<file path="config.mk">
export PLATFORM = ihp-sg13g2
export DESIGN_NAME = afu_port_reset_seq
export DESIGN_NICKNAME = d
export VERILOG_FILES = /design/src/rtl/afu_port_reset_pkg.sv /design/src/rtl/afu_port_reset_fsm.sv /design/src/rtl/afu_port_reset_seq.sv
export SDC_FILE = /design/constraint.sdc
export NUM_CORES = 1
export LEC_CHECK = 0
export BUFFER_PORTS_ARGS = -buffer_cell sg13g2_buf_2
export CAP_MARGIN = 20
export CORE_MARGIN = 20
export CORE_UTILIZATION = 30
export DETAILED_ROUTE_END_ITERATION = 10
export SLEW_MARGIN = 10
export SYNTH_ARGS = -nofsm -noshare
export SYNTH_HDL_FRONTEND = slang
export SYNTH_HIERARCHICAL = 1
export SYNTH_SLANG_ARGS = --single-unit
export TNS_END_PERCENT = 100
</file>
<file path="constraint.sdc">
create_clock -name clk -period 2.95 [get_ports clk]
set_input_delay 0.59 -clock clk [delete_from_list [all_inputs] [get_ports clk]]
set_output_delay 0.59 -clock clk [all_outputs]
set_load 0.005 [all_outputs]
</file>
<file path="src/rtl/afu_port_reset_pkg.sv">
// Shared types and width helper for the AFU per-port reset sequencer.
package afu_port_reset_pkg;

  typedef enum logic [1:0] {
    ST_HOLD     = 2'd0,
    ST_WAIT_REL = 2'd1,
    ST_ACTIVE   = 2'd2,
    ST_QUIESCE  = 2'd3
  } t_port_rst_state;

  localparam int unsigned STATE_W = 32'd2;

  // Width of a counter that must be able to hold max_val itself.
  function automatic int unsigned cnt_width(input int unsigned max_val);
    return (max_val < 32'd1) ? 32'd1 : $clog2(max_val + 32'd1);
  endfunction

endpackage

</file>
<file path="src/rtl/afu_port_reset_fsm.sv">
// One AFU port: soft-reset synchronizer, HOLD/WAIT_REL/ACTIVE/QUIESCE FSM, hold counter.
// AFU_PORT_RST_QUIESCE_TIMEOUT_EN adds a QUIESCE timeout with a sticky flag.
module afu_port_reset_fsm
  import afu_port_reset_pkg::*;
#(
  parameter int unsigned SYNC_STAGES = 2,
  parameter int unsigned HOLD_CYCLES = 16
`ifdef AFU_PORT_RST_QUIESCE_TIMEOUT_EN
  , parameter int unsigned QUIESCE_TIMEOUT = 1024
`endif
) (
  input  logic clk,
  input  logic rst,
  input  logic soft_rst_n,
  input  logic quiesce_ack,
  input  logic grant,
  output logic rel_req,
  output logic quiesce_req,
  output logic port_rst_n,
  output logic port_active
`ifdef AFU_PORT_RST_QUIESCE_TIMEOUT_EN
  , output logic quiesce_timeout
`endif
);

  localparam int unsigned HOLD_W = cnt_width(HOLD_CYCLES);
  localparam logic [HOLD_W-1:0] HOLD_MAX  = HOLD_W'(HOLD_CYCLES);
  localparam logic [HOLD_W-1:0] HOLD_LAST = HOLD_W'(HOLD_CYCLES - 32'd1);
  localparam logic [HOLD_W-1:0] HOLD_ONE  = HOLD_W'(32'd1);

`ifdef AFU_PORT_RST_QUIESCE_TIMEOUT_EN
  localparam int unsigned TMO_W = cnt_width(QUIESCE_TIMEOUT);
  localparam logic [TMO_W-1:0] TMO_LAST = TMO_W'(QUIESCE_TIMEOUT - 32'd1);
  localparam logic [TMO_W-1:0] TMO_ONE  = TMO_W'(32'd1);
  logic [TMO_W-1:0] tmo_cnt_r;
`endif

  logic [SYNC_STAGES-1:0] sync_r;
  logic [HOLD_W-1:0]      hold_cnt_r;
  t_port_rst_state        state_r;
  logic                   synced_s;
  logic                   hold_done_s;

  assign synced_s = sync_r[SYNC_STAGES-1];
  // Exit on the edge the count reaches HOLD_CYCLES so the earliest grant lands HOLD_CYCLES+1 after entry.
  assign hold_done_s = (hold_cnt_r >= HOLD_LAST);
  assign rel_req = (state_r == ST_WAIT_REL);

  // Synchronizer, per-port state machine and its registered outputs.
  always_ff @(posedge clk) begin
    if (rst) begin
      sync_r      <= '0;
      state_r     <= ST_HOLD;
      hold_cnt_r  <= '0;
      quiesce_req <= 1'b0;
      port_rst_n  <= 1'b0;
      port_active <= 1'b0;
`ifdef AFU_PORT_RST_QUIESCE_TIMEOUT_EN
      tmo_cnt_r       <= '0;
      quiesce_timeout <= 1'b0;
`endif
    end else begin
      sync_r <= {sync_r[SYNC_STAGES-2:0], soft_rst_n};
      if ((state_r == ST_HOLD) && (hold_cnt_r != HOLD_MAX)) begin
        hold_cnt_r <= hold_cnt_r + HOLD_ONE;
      end
      case (state_r)
        ST_HOLD: begin
          if (hold_done_s && synced_s) begin
            state_r <= ST_WAIT_REL;
          end
        end
        ST_WAIT_REL: begin
          if (grant) begin
            state_r     <= ST_ACTIVE;
            port_rst_n  <= 1'b1;
            port_active <= 1'b1;
          end else if (!synced_s) begin
            state_r    <= ST_HOLD;
            hold_cnt_r <= '0;
          end
        end
        ST_ACTIVE: begin
          if (!synced_s) begin
            state_r     <= ST_QUIESCE;
            port_active <= 1'b0;
            quiesce_req <= 1'b1;
`ifdef AFU_PORT_RST_QUIESCE_TIMEOUT_EN
            tmo_cnt_r <= '0;
`endif
          end
        end
        ST_QUIESCE: begin
          // Reset is committed here: a returning soft request does not abort the drain.
          if (quiesce_ack) begin
            state_r     <= ST_HOLD;
            hold_cnt_r  <= '0;
            quiesce_req <= 1'b0;
            port_rst_n  <= 1'b0;
`ifdef AFU_PORT_RST_QUIESCE_TIMEOUT_EN
          end else if (tmo_cnt_r == TMO_LAST) begin
            state_r         <= ST_HOLD;
            hold_cnt_r      <= '0;
            quiesce_req     <= 1'b0;
            port_rst_n      <= 1'b0;
            quiesce_timeout <= 1'b1;
          end else begin
            tmo_cnt_r <= tmo_cnt_r + TMO_ONE;
`endif
          end
        end
        default: begin
          state_r     <= ST_HOLD;
          hold_cnt_r  <= '0;
          quiesce_req <= 1'b0;
          port_rst_n  <= 1'b0;
          port_active <= 1'b0;
        end
      endcase
    end
  end

endmodule

</file>
<file path="src/rtl/afu_port_reset_seq.sv">
// Per-port AFU reset sequencer: one FSM per port plus a shared staggered release arbiter.
// AFU_PORT_RST_QUIESCE_TIMEOUT_EN enables the QUIESCE timeout and the quiesce_timeout port.
module afu_port_reset_seq
  import afu_port_reset_pkg::*;
#(
  parameter int unsigned NUM_PORTS      = 1,
  parameter int unsigned SYNC_STAGES    = 2,
  parameter int unsigned HOLD_CYCLES    = 16,
  parameter int unsigned STAGGER_CYCLES = 4
`ifdef AFU_PORT_RST_QUIESCE_TIMEOUT_EN
  , parameter int unsigned QUIESCE_TIMEOUT = 1024
`endif
) (
  input  logic                 clk,
  input  logic                 rst,
  input  logic [NUM_PORTS-1:0] port_soft_rst_n,
  input  logic [NUM_PORTS-1:0] port_quiesce_ack,
  output logic [NUM_PORTS-1:0] port_quiesce_req,
  output logic [NUM_PORTS-1:0] port_rst_n,
  output logic [NUM_PORTS-1:0] port_active
`ifdef AFU_PORT_RST_QUIESCE_TIMEOUT_EN
  , output logic [NUM_PORTS-1:0] quiesce_timeout
`endif
);

  localparam int unsigned GAP_W = cnt_width(STAGGER_CYCLES);
  localparam logic [GAP_W-1:0] GAP_LOAD = GAP_W'(STAGGER_CYCLES);
  localparam logic [GAP_W-1:0] GAP_ONE  = GAP_W'(32'd1);
  localparam logic [NUM_PORTS-1:0] PORT_ONE = NUM_PORTS'(32'd1);

  logic [NUM_PORTS-1:0] rel_req_s;
  logic [NUM_PORTS-1:0] grant_s;
  logic [GAP_W-1:0]     gap_cnt_r;
  logic                 gap_free_s;

  // A count of 1 expires on this edge, so a grant is allowed exactly STAGGER_CYCLES after the last.
  assign gap_free_s = (gap_cnt_r <= GAP_ONE);

  // Lowest-index requester wins, isolated as the lowest set bit.
  always_comb begin
    grant_s = '0;
    if (gap_free_s) begin
      grant_s = rel_req_s & (~rel_req_s + PORT_ONE);
    end else begin
      grant_s = '0;
    end
  end

  // Stagger gap counter: reload on each grant, count down to zero and hold.
  always_ff @(posedge clk) begin
    if (rst) begin
      gap_cnt_r <= '0;
    end else if (|grant_s) begin
      gap_cnt_r <= GAP_LOAD;
    end else if (gap_cnt_r != '0) begin
      gap_cnt_r <= gap_cnt_r - GAP_ONE;
    end
  end

  for (genvar k = 0; k < NUM_PORTS; k++) begin : g_port
    afu_port_reset_fsm #(
      .SYNC_STAGES (SYNC_STAGES),
      .HOLD_CYCLES (HOLD_CYCLES)
`ifdef AFU_PORT_RST_QUIESCE_TIMEOUT_EN
      , .QUIESCE_TIMEOUT (QUIESCE_TIMEOUT)
`endif
    ) u_fsm (
      .clk         (clk),
      .rst         (rst),
      .soft_rst_n  (port_soft_rst_n[k]),
      .quiesce_ack (port_quiesce_ack[k]),
      .grant       (grant_s[k]),
      .rel_req     (rel_req_s[k]),
      .quiesce_req (port_quiesce_req[k]),
      .port_rst_n  (port_rst_n[k]),
      .port_active (port_active[k])
`ifdef AFU_PORT_RST_QUIESCE_TIMEOUT_EN
      , .quiesce_timeout (quiesce_timeout[k])
`endif
    );
  end

endmodule

</file>
==> run_results.csv, run 1 <==
group,metric,value,unit
worst_setup_path,crit_path_end_kind,"output port",
synthesis,synth_top_area_cell,"dfrbpq_1",
worst_setup_path,start_kind,"flip-flop",
synthesis,synth_seq_cells,15,
synthesis,synth_area_per_cell,17.4,um^2
timing,worst_pin_slew,0.154,ns
timing,setup_viol,0,
timing,slew_headroom,93.9,%
clock_network,tritoncts,"built",
global_route,grt_pass1_wl,3100,um
finish,antenna_cells,0,
clock_network,cts_resized,0,
finish,postLayoutCoreUtil,37.8,%
clock_network,cts_setup_buffers,0,
placed_design,io_buffers,6,
floorplan,core.rowCount,16,
finish,fin_cells,103,
global_route,antenna_found_initial,0,
timing,max_freq,946,MHz
routing,wl_per_cell,17.3,um
synthesis,synth_warnings,4,
placed_design,place_congestion,0.502,
power_and_ir_drop,intPower,324,uW
global_route,grt_util_metal3,4.50,%
clock_network,postCtsHoldBufs,0,
synthesis,post-synth-top-count-cell,"dfrbpq_1",
worst_hold_path,hp-class,"reg -> reg",
floorplan,ios,7,
worst_setup_path,crit_required,2.36,ns
power_and_ir_drop,power.leakage,157,nW
worst_setup_path,arrival,0.47,ns
floorplan,tap_cells,0,
routing,post_drt_via_cell_ratio,5.17,
clock_network,clkTransAtPathRegs,0.05,ns
power_and_ir_drop,seq_power_share,75.4,%
power_and_ir_drop,power.switching,55.9,uW
global_route,grt_use_metal4,0,%
finish,finalNetCount,108,
timing,setup_ws,1.89,ns
timing,hold_viol_final,0,
synthesis,yosysUniqueCellTypes,24,
worst_setup_path,cpLargestDelayFamily,"flip-flops",
timing,final.setup_skew,0.00442,ns
synthesis,synthesis.area,1340,um^2
routing,drc,0,
power_and_ir_drop,peakVddDrop,0.910,mV
synthesis,yosysTopAreaCellShare,54.9,%
global_route,busiest_layer,"Metal2",
worst_setup_path,r2r_slack,1.90,ns
floorplan,fp.dieH,107,um
worst_setup_path,crit_cells,1,
status,run_status,"complete, no violations",
clock_network,clk_latency,0.18,ns
timing,rsz0062_at_grt,"false",
routing,vias,533,
power_and_ir_drop,clkPwrFrac,20.6,%
routing,drt_first_pass_iters,4,
worst_setup_path,r2r-start,"g_port[0].u_fsm/state_r[0]",
floorplan,dieWidth,107,um
worst_setup_path,r2r_end,"g_port[0].u_fsm/hold_cnt_r[0]",
clock_network,cts_buffers,5,
synthesis,synth_ff_type,"dfrbpq_1",
finish,drive_above_1_share,15.5,%
routing,drt_iter0_drc,10,
worst_setup_path,slowest_stage,"dfrbpq_1",
global_route,grt_pass1_vias,563,
synthesis,synth_commonest_cells,"dfrbpq_1 (15), nor2_1 (9), a21oi_1 (8)",
worst_setup_path,worstPathCellList,"buf_2",
timing,period_share,35.8,%
worst_setup_path,max_stage_delay,0.20,ns
synthesis,synthCells,77,
timing,drv_fanout,0,
job,cap_violations,0,
timing,period_needed,1.06,ns
worst_setup_path,crit_fanout,3,
placed_design,post-dp-hpwl,1400,um
clock_network,numClockSinks,15,
power_and_ir_drop,total_power,380,uW
routing,antenna_left,0,
power_and_ir_drop,power_density,251,nW/um^2
clock_network,clk_path_buf_depth,2,
placed_design,post-place-ws,1.79,ns
global_route,gr-total-overflow,0,
power_and_ir_drop,swShare,14.7,%
placed_design,placed_cell_area,1460,um^2
worst_setup_path,critPathCapture,"port_quiesce_req",
synthesis,yosysSeqAreaShare,54.9,%
global_route,use_metal2,6.62,%
routing,routed_wl,1790,um
global_route,grt_start_max_net_pins,9,
worst_setup_path,critPathLaunch,"g_port[0].u_fsm/quiesce_req",
worst_setup_path,crit_buf_inv,1,
timing,setup_tns,0,ns
worst_setup_path,rr_worst_depth,8,
clock_network,cts_root_buf,"buf_2",
finish,syn2layout_area_growth,13.0,%
floorplan,die_area,11400,um^2
clock_network,htreeDepth,2,
power_and_ir_drop,share_comb_of_total_power,4.0,%
floorplan,core_area,4010,um^2
synthesis,synthTopCellsByArea,"dfrbpq_1 (55%), a21oi_1 (5.4%), nor2_1 (4.9%), nor2b_1 (4.1%), nand2_1 (3.8%)",
worst_setup_path,crit_type,"reg -> out",
finish,finalInstanceArea,1510,um^2
floorplan,floorplan.initialDensity,33.4,%
timing,drv_slew,0,
global_route,grtUsageTotal,2.72,%
timing,hold-worst-slack,0.269,ns
placed_design,place_inst,97,
how the worst min path moves through the flow:
stage | start | to | slack (ns) | cells after the start
5_1_grt | g_port[0].u_fsm/sync_r[0] | g_port[0].u_fsm/sync_r[1] | 0.28 | 1
6_report | g_port[0].u_fsm/sync_r[0] | g_port[0].u_fsm/sync_r[1] | 0.27 | 1
4_1_cts | g_port[0].u_fsm/sync_r[0] | g_port[0].u_fsm/sync_r[1] | 0.27 | 1
3_3_place_gp | g_port[0].u_fsm/sync_r[0] | g_port[0].u_fsm/sync_r[1] | 0.25 | 1
3_5_place_dp | g_port[0].u_fsm/sync_r[0] | g_port[0].u_fsm/sync_r[1] | 0.26 | 1
2_1_floorplan | g_port[0].u_fsm/sync_r[0] | g_port[0].u_fsm/sync_r[1] | 0.24 | 1
logic make-up (layout without fill, tap and decap cells):
logic type	Yosys count	after routing	share of synthesized area, %
compound gates	15	15	10.7
xor+xnor	4	4	4.34
buf+inv	5	18	4.74
flops	15	15	54.9
other cells	2	15	1.08
simple gates	36	36	24.3
layout make-up:
cell class,count,area (um^2)
timing repair buffer,9,76.2
tie,15,109
fill,270,2490
multi-input combinational,55,526
clock buffer,5,45.4
sequential,15,735
clock inverter,1,5.44
inverter,3,16.3
per-layer routing:
metal / wire [um] / share of wire (%)
Metal2: 984 / 55
Metal3: 795 / 45
Metal4: 5 / 0.28
Metal5: 0 / 0
power groups by stage:
stage | Combinational [mW] | Sequential (mW) | Clock [mW]
6_report | 0.0150 | 0.287 | 0.0785
5_1_grt | 0.0173 | 0.286 | 0.0934
4_1_cts | 0.0151 | 0.286 | 0.0829
3_5_place_dp | 0.0151 | 0.290 | 0
3_3_place_gp | 0.0149 | 0.290 | 0
2_1_floorplan | 0.00940 | 0.290 | 0
registers in the layout, summed over array words and instances, names as in the netlist:
register	count
g_port.u_fsm/quiesce_req	1
g_port.u_fsm/hold_cnt_r	5
gap_cnt_r	3
g_port.u_fsm/state_r	2
g_port.u_fsm/port_active	1
g_port.u_fsm/port_rst_n	1
g_port.u_fsm/sync_r	2
cell usage in the layout (no fill, tap or decap), types with 4 or more instances in the layout:
cell type  netlist  routed
nor2b_1          6       6
nor2_1           9       9
tiehi            2      15
dfrbpq_1        15      15
buf_2            0      11
a21oi_1          8       8
inv_1            3       4
o21ai_1          5       5
nand2_1          7       7
(Power assumes the default switching activity.)
==> inputs of run 2 (changes only) <==
ABC_AREA = 1   (was unset)
clock period = 1 ns   (was 2.95 ns; I/O delays follow)
==> run 2 against run 1 <==
Against the previous run: critical path depth is 8 higher; cell area is 13% higher; clock power grew to 3.1 times the previous value; clock skew barely moved; area after synthesis up 4.6%; global-route usage grew 0.31 points; sequential power grew to 3.3 times the previous value; non-clock buffer count increased by 6; synthesized cell count rose by 23%; hold slack lost 0.11 ns; sequential share of layout area fell by 5.3 points.
==> run_results.csv, run 2 <==
group,metric,value,unit
status,run_status,"complete, no violations",
floorplan,core_area,4380,um^2
routing,vias,635,
routing,wl_per_cell,17.0,um
timing,worst_pin_slew,0.149,ns
placed_design,io_buffers,6,
synthesis,synth_top_area_cell,"dfrbpq_1",
finish,antenna_cells,0,
finish,multi_input_area,606,um^2
finish,fin_cells,129,
power_and_ir_drop,total_power,1.43,mW
synthesis,synth_ff_type,"dfrbpq_1",
finish,postLayoutCoreUtil,38.9,%
clock_network,numClockSinks,15,
finish,layout_common_cells,"nand2_1 (18), tiehi (15), dfrbpq_1 (13), buf_2 (12), inv_1 (11)",
timing,setup_tns,0,ns
routing,drt_first_pass_iters,4,
routing,routed_wl,2200,um
synthesis,synth_seq_cells,15,
floorplan,tap_cells,0,
worst_setup_path,crit_required,1.07,ns
floorplan,die_area,11700,um^2
global_route,grt_util_metal3,4.56,%
synthesis,yosysSeqAreaShare,52.5,%
clock_network,clk_path_buf_depth,2,
worst_setup_path,max_stage_delay,0.22,ns
worst_setup_path,r2r-start,"g_port[0].u_fsm/state_r[0]",
finish,syn2layout_area_growth,21.8,%
floorplan,ios,7,
timing,rsz0062_at_grt,"true",
synthesis,synth_warnings,4,
global_route,grt_start_max_net_pins,6,
finish,fillers,292,
worst_setup_path,crit_path_end_kind,"flip-flop",
clock_network,htreeDepth,2,
routing,drt_iter0_drc,44,
power_and_ir_drop,power.leakage,169,nW
global_route,antenna_found_initial,0,
clock_network,tritoncts,"built",
timing,period_needed,0.998,ns
worst_setup_path,worstPathCellList,"inv_4, nor2_2, inv_2, nor3_2, nor3_1, nand2_1, and2_1, nand2_1, a21oi_1",
synthesis,post-synth-top-count-cell,"nand2_1",
job,cap_violations,0,
power_and_ir_drop,peakVddDrop,4.81,mV
finish,largest_register,"g_port.u_fsm/hold_cnt_r",
worst_setup_path,arrival,1.06,ns
clock_network,clk_latency,0.19,ns
global_route,grtUsageTotal,3.03,%
global_route,grt_pass1_vias,676,
power_and_ir_drop,power_density,841,nW/um^2
global_route,grt_use_metal4,0,%
floorplan,dieWidth,108,um
clock_network,cts_buffers,5,
worst_setup_path,crit_fanout,4,
placed_design,post-dp-hpwl,1620,um
finish,final_common_cell,"nand2_1",
worst_setup_path,start_kind,"flip-flop",
finish,register_area,738,um^2
timing,max_freq,1000,MHz
synthesis,synth_commonest_cells,"nand2_1 (19), dfrbpq_1 (15), nor2_1 (11)",
timing,hold_viol_final,0,
worst_setup_path,slowest_stage,"dfrbpq_2",
synthesis,yosysTopAreaCellShare,52.5,%
timing,drv_slew,0,
floorplan,fp.dieH,108,um
floorplan,floorplan.initialDensity,32.0,%
finish,drive_above_1_share,24.8,%
timing,period_share,99.8,%
timing,final.setup_skew,0.00410,ns
finish,finalInstanceArea,1710,um^2
timing,hold-worst-slack,0.158,ns
global_route,busiest_layer,"Metal2",
placed_design,placed_cell_area,1590,um^2
routing,antenna_left,0,
finish,largest_register_ffs,5,
placed_design,post-place-ws,-0.00506,ns
global_route,use_metal2,8.01,%
worst_setup_path,cpLargestDelayFamily,"simple AND/OR/NAND/NOR gates",
finish,reg.largest.list,"g_port.u_fsm/hold_cnt_r: 5 flops, gap_cnt_r: 3 flops",
synthesis,synthCells,95,
floorplan,core.rowCount,17,
global_route,grt_pass1_wl,3820,um
routing,post_drt_via_cell_ratio,4.92,
worst_setup_path,crit_buf_inv,2,
clock_network,clkTransAtPathRegs,0.05,ns
worst_setup_path,critPathLaunch,"g_port[0].u_fsm/state_r[0]",
synthesis,synthesis.area,1400,um^2
placed_design,place_inst,119,
finish,finalNetCount,134,
worst_hold_path,hp-start,"rst",
timing,drv_fanout,0,
placed_design,place_congestion,0.474,
synthesis,synthTopCellsByArea,"dfrbpq_1 (52%), nand2_1 (9.8%), nor2_1 (5.7%), a21oi_1 (4.5%), inv_1 (3.9%)",
timing,setup_ws,0.00217,ns
synthesis,synth_area_per_cell,14.7,um^2
worst_setup_path,crit_type,"reg -> reg",
synthesis,yosysUniqueCellTypes,19,
timing,setup_viol,0,
routing,drc,0,
global_route,gr-total-overflow,0,
worst_hold_path,hp-class,"in -> reg",
clock_network,cts_root_buf,"buf_2",
timing,slew_headroom,94.1,%
worst_setup_path,cpMostUsedCell,"nand2_1",
[run 2: cell count changes after synthesis, moves of 2 or more]
cell | before | now
nand3_1 | 1 | 3
nand4_1 | 2 | 0
nand2_2 | 1 | 3
nor2_1 | 9 | 11
o21ai_1 | 5 | 1
nor3_2 | 0 | 2
inv_1 | 3 | 10
inv_2 | 0 | 2
nor3_1 | 1 | 6
buf_8 | 2 | 0
xor2_1 | 3 | 0
nand2_1 | 7 | 19
[run 2: final timing paths]
path | end | slack [ns] | cells past startpoint
setup / recovery | g_port[0].u_fsm/state_r[0] | 0.002 | 9
hold / removal | g_port[0].u_fsm/quiesce_req | 0.16 | 2
setup reg to reg | g_port[0].u_fsm/state_r[0] | 0.002 | 9
hold reg to reg | g_port[0].u_fsm/sync_r[1] | 0.26 | 1
[run 2: where the power goes]
group | switching [mW] | internal (mW)
clock network | 0.140 | 0.102
logic | 0.138 | 0.104
registers | 0.0425 | 0.908
[run 2: metal layers]
layer	vias to the layer above	part of all wire [%]	wire, um
Metal5	-	0	0
Metal4	0	1.5	32
Metal3	10	41	900
Metal2	265	58	1270
Metal1	360	-	-
[run 2: timing repair]
action                     in CTS  in global routing
setup buffers                   0                  4
pin swaps                       0                  4
setup endpoints to repair       4                  9
resized for setup               1                  8
hold buffers                    0                  0
[run 2: final cells by class]
class                   count  share of cell area [%]
repair buffers             15                    7.13
flip-flops and latches     15                    43.3
clock inverters             1                   0.319
multi-input cells          65                    35.5
tie cells                  15                    6.38
inverters                  13                    4.68
clock buffers               5                    2.66
[run 2: cells by family after synthesis]
kind of cell	synth area share, %
and+or+nand+nor	33.7
xor gates and xnor gates	1.04
buffers and inverters	5.70
DFF	52.5
AOI/OAI and AO/OA	6.09
other	1.04
[run 2: worst reg2reg max path, stage by stage, from the launching register on]
cell      delay [ns]
dfrbpq_2        0.22
inv_4           0.04
nor2_2          0.07
inv_2           0.04
nor3_2          0.14
nor3_1          0.08
nand2_1         0.06
and2_1          0.09
nand2_1         0.05
a21oi_1         0.08
==> inputs of run 3 (changes only) <==
ABC_CLOCK_PERIOD_IN_PS = 1000   (was unset)
CAP_MARGIN = unset   (was 20)
SETUP_SLACK_MARGIN = 0.05   (was unset)
==> run 3 against run 2 <==
Against the previous run: cell area is 2.0% higher; hold slack worse by 0.0014 ns; critical path depth is 1 lower; sequential share of layout area decreased by 0.86 points; core utilization rose by 0.79 points; largest power group unchanged.
==> run_results.csv, run 3 (synthesized netlist as in run 2, its figures left out) <==
group,metric,value,unit
finish,layout_common_cells,"nand2_1 (16), tiehi (15), buf_2 (14), dfrbpq_1 (13), inv_1 (11)",
floorplan,core.rowCount,17,
worst_setup_path,worstPathCellList,"inv_4, nor2_2, inv_2, nor3_2, buf_1, nand2_2, a21o_1, a21oi_2",
worst_setup_path,crit_required,1.07,ns
timing,setup_ws,0.0485,ns
power_and_ir_drop,peakVddDrop,5.51,mV
timing,drv_fanout,0,
worst_setup_path,rr_worst_depth,8,
routing,wl_metal4,22,um
routing,post_drt_via_cell_ratio,4.99,
floorplan,die_area,11700,um^2
worst_hold_path,hold_depth,2,
status,run_status,"complete, no violations",
clock_network,postCtsHoldBufs,0,
clock_network,tritoncts,"built",
power_and_ir_drop,intPower,1.12,mW
job,cap_violations,0,
worst_setup_path,arrival,1.02,ns
finish,finalNetCount,135,
floorplan,ios,7,
timing,hold-worst-slack,0.156,ns
worst_setup_path,crit_buf_inv,3,
placed_design,post-place-ws,-0.00506,ns
worst_setup_path,cpLargestDelayFamily,"simple AND/OR/NAND/NOR gates",
floorplan,tap_cells,0,
worst_hold_path,hp-start,"rst",
routing,wl_metal2,1340,um
power_and_ir_drop,power.switching,331,uW
timing,hold_viol_final,0,
finish,largest_register_ffs,5,
global_route,gr-total-overflow,0,
timing,drv_slew,0,
floorplan,fp.dieH,108,um
worst_setup_path,crit_path_end_kind,"flip-flop",
worst_setup_path,r2r-start,"g_port[0].u_fsm/state_r[0]",
timing,max_freq,1050,MHz
placed_design,io_buffers,6,
power_and_ir_drop,power_density,834,nW/um^2
routing,vias,649,
power_and_ir_drop,power.leakage,167,nW
finish,syn2layout_area_growth,24.2,%
floorplan,dieWidth,108,um
worst_setup_path,max_stage_delay,0.21,ns
clock_network,clk_path_buf_depth,2,
worst_setup_path,start_kind,"flip-flop",
clock_network,clkTransAtPathRegs,0.05,ns
routing,antenna_left,0,
global_route,grt_start_max_net_pins,6,
worst_setup_path,critPathLaunch,"g_port[0].u_fsm/state_r[0]",
routing,wl_per_cell,17.6,um
finish,largest_register,"g_port.u_fsm/hold_cnt_r",
timing,rsz0062_at_grt,"true",
global_route,grt_pass1_vias,693,
worst_hold_path,hp-class,"in -> reg",
timing,slew_headroom,93.6,%
timing,period_share,95.1,%
worst_setup_path,crit_type,"reg -> reg",
finish,reg.largest.list,"g_port.u_fsm/hold_cnt_r: 5 flops, gap_cnt_r: 3 flops",
power_and_ir_drop,seq_power_share,65.2,%
power_and_ir_drop,clkPwrFrac,16.6,%
timing,setup_viol,0,
finish,drive_above_1_share,30.0,%
routing,routed_wl,2290,um
finish,fillers,291,
global_route,grtUsageTotal,3.15,%
global_route,grt_pass1_wl,3980,um
worst_setup_path,slowest_stage,"dfrbpq_2",
finish,finalInstanceArea,1740,um^2
routing,drt_first_pass_iters,4,
power_and_ir_drop,share_comb_of_total_power,18.2,%
worst_setup_path,r2r_end,"g_port[0].u_fsm/state_r[1]",
placed_design,placed_cell_area,1590,um^2
finish,antenna_cells,0,
timing,worst_pin_slew,0.160,ns
global_route,antenna_found_initial,0,
clock_network,cts_root_buf,"buf_2",
finish,final_common_cell,"nand2_1",
worst_setup_path,crit_cells,8,
routing,metal3_length,929,um
clock_network,clk_latency,0.19,ns
clock_network,numClockSinks,15,
clock_network,cts_buffers,5,
timing,final.setup_skew,0.00439,ns
clock_network,htreeDepth,2,
placed_design,post-dp-hpwl,1620,um
worst_setup_path,crit_fanout,4,
worst_setup_path,r2r_slack,0.05,ns
floorplan,floorplan.initialDensity,32.0,%
routing,drc,0,
floorplan,core_area,4380,um^2
placed_design,place_congestion,0.474,
routing,drt_iter0_drc,42,
worst_setup_path,critPathCapture,"g_port[0].u_fsm/state_r[1]",
timing,period_needed,0.951,ns
power_and_ir_drop,swShare,22.8,%
## run 3: cell count changes in the layout (fill, tap and decap cells not counted), sizes merged
cell  before  now
buf       20   21
## run 3: worst register-to-register path, stage delays in order (launching register included)
cell      delay, ns
dfrbpq_2       0.21
inv_4          0.03
nor2_2         0.06
inv_2          0.03
nor3_2         0.14
buf_1          0.12
nand2_2        0.06
a21o_1         0.12
a21oi_2        0.06
## run 3: how the worst min path moves through the flow
stage,end,slack (ns)
floorplan,g_port[0].u_fsm/sync_r[1],0.24
finish,g_port[0].u_fsm/quiesce_req,0.16
global placement,g_port[0].u_fsm/sync_r[1],0.25
detailed placement,g_port[0].u_fsm/sync_r[1],0.25
CTS,g_port[0].u_fsm/quiesce_req,0.15
global route,g_port[0].u_fsm/sync_r[0],0.14
## run 3: area by class of cell
type / instances / area, um^2 / share of cell area (%)
clock buffers: 5 / 45.4 / 2.61
clock inverters: 1 / 5.44 / 0.313
inverters: 13 / 79.8 / 4.59
multi-input cells: 65 / 630 / 36.2
flip-flops and latches: 15 / 738 / 42.4
tie cells: 15 / 109 / 6.26
repair buffers: 16 / 132 / 7.61
## run 3: repair_timing
action,4_1_cts,5_1_grt
gates resized for setup,4,11
setup buffers,2,3
pin swaps,3,6
setup endpoints to repair,9,10
## run 3: metrics by stage
step	total power, mW	std cells	TNS (ns)	util, %
floorplan	1.11	108	0	-
global placement	1.16	119	0	36.2
detailed placement	1.17	119	-0.00506	36.2
CTS	1.43	127	0	38.1
global route	1.53	130	-0.0600	39.7
finish	1.45	130	0	39.7
## run 3: power by group through the flow
| stage | logic [mW] | clock network [mW] | registers (mW) |
|---|---|---|---|
| finish | 0.264 | 0.241 | 0.946 |
| global route | 0.292 | 0.286 | 0.952 |
| CTS | 0.226 | 0.254 | 0.946 |
| detailed placement | 0.208 | 0 | 0.960 |
| global placement | 0.203 | 0 | 0.957 |
| floorplan | 0.162 | 0 | 0.948 |
## run 3: per-layer routing
layer   vias up  part of all wire, %  global-route usage (%)
Metal1      363                    -                       -
Metal2      276                   59                    8.45
Metal3       10                   40                    4.65
Metal4        0                 0.96                       0
Metal5        -                    0                       0
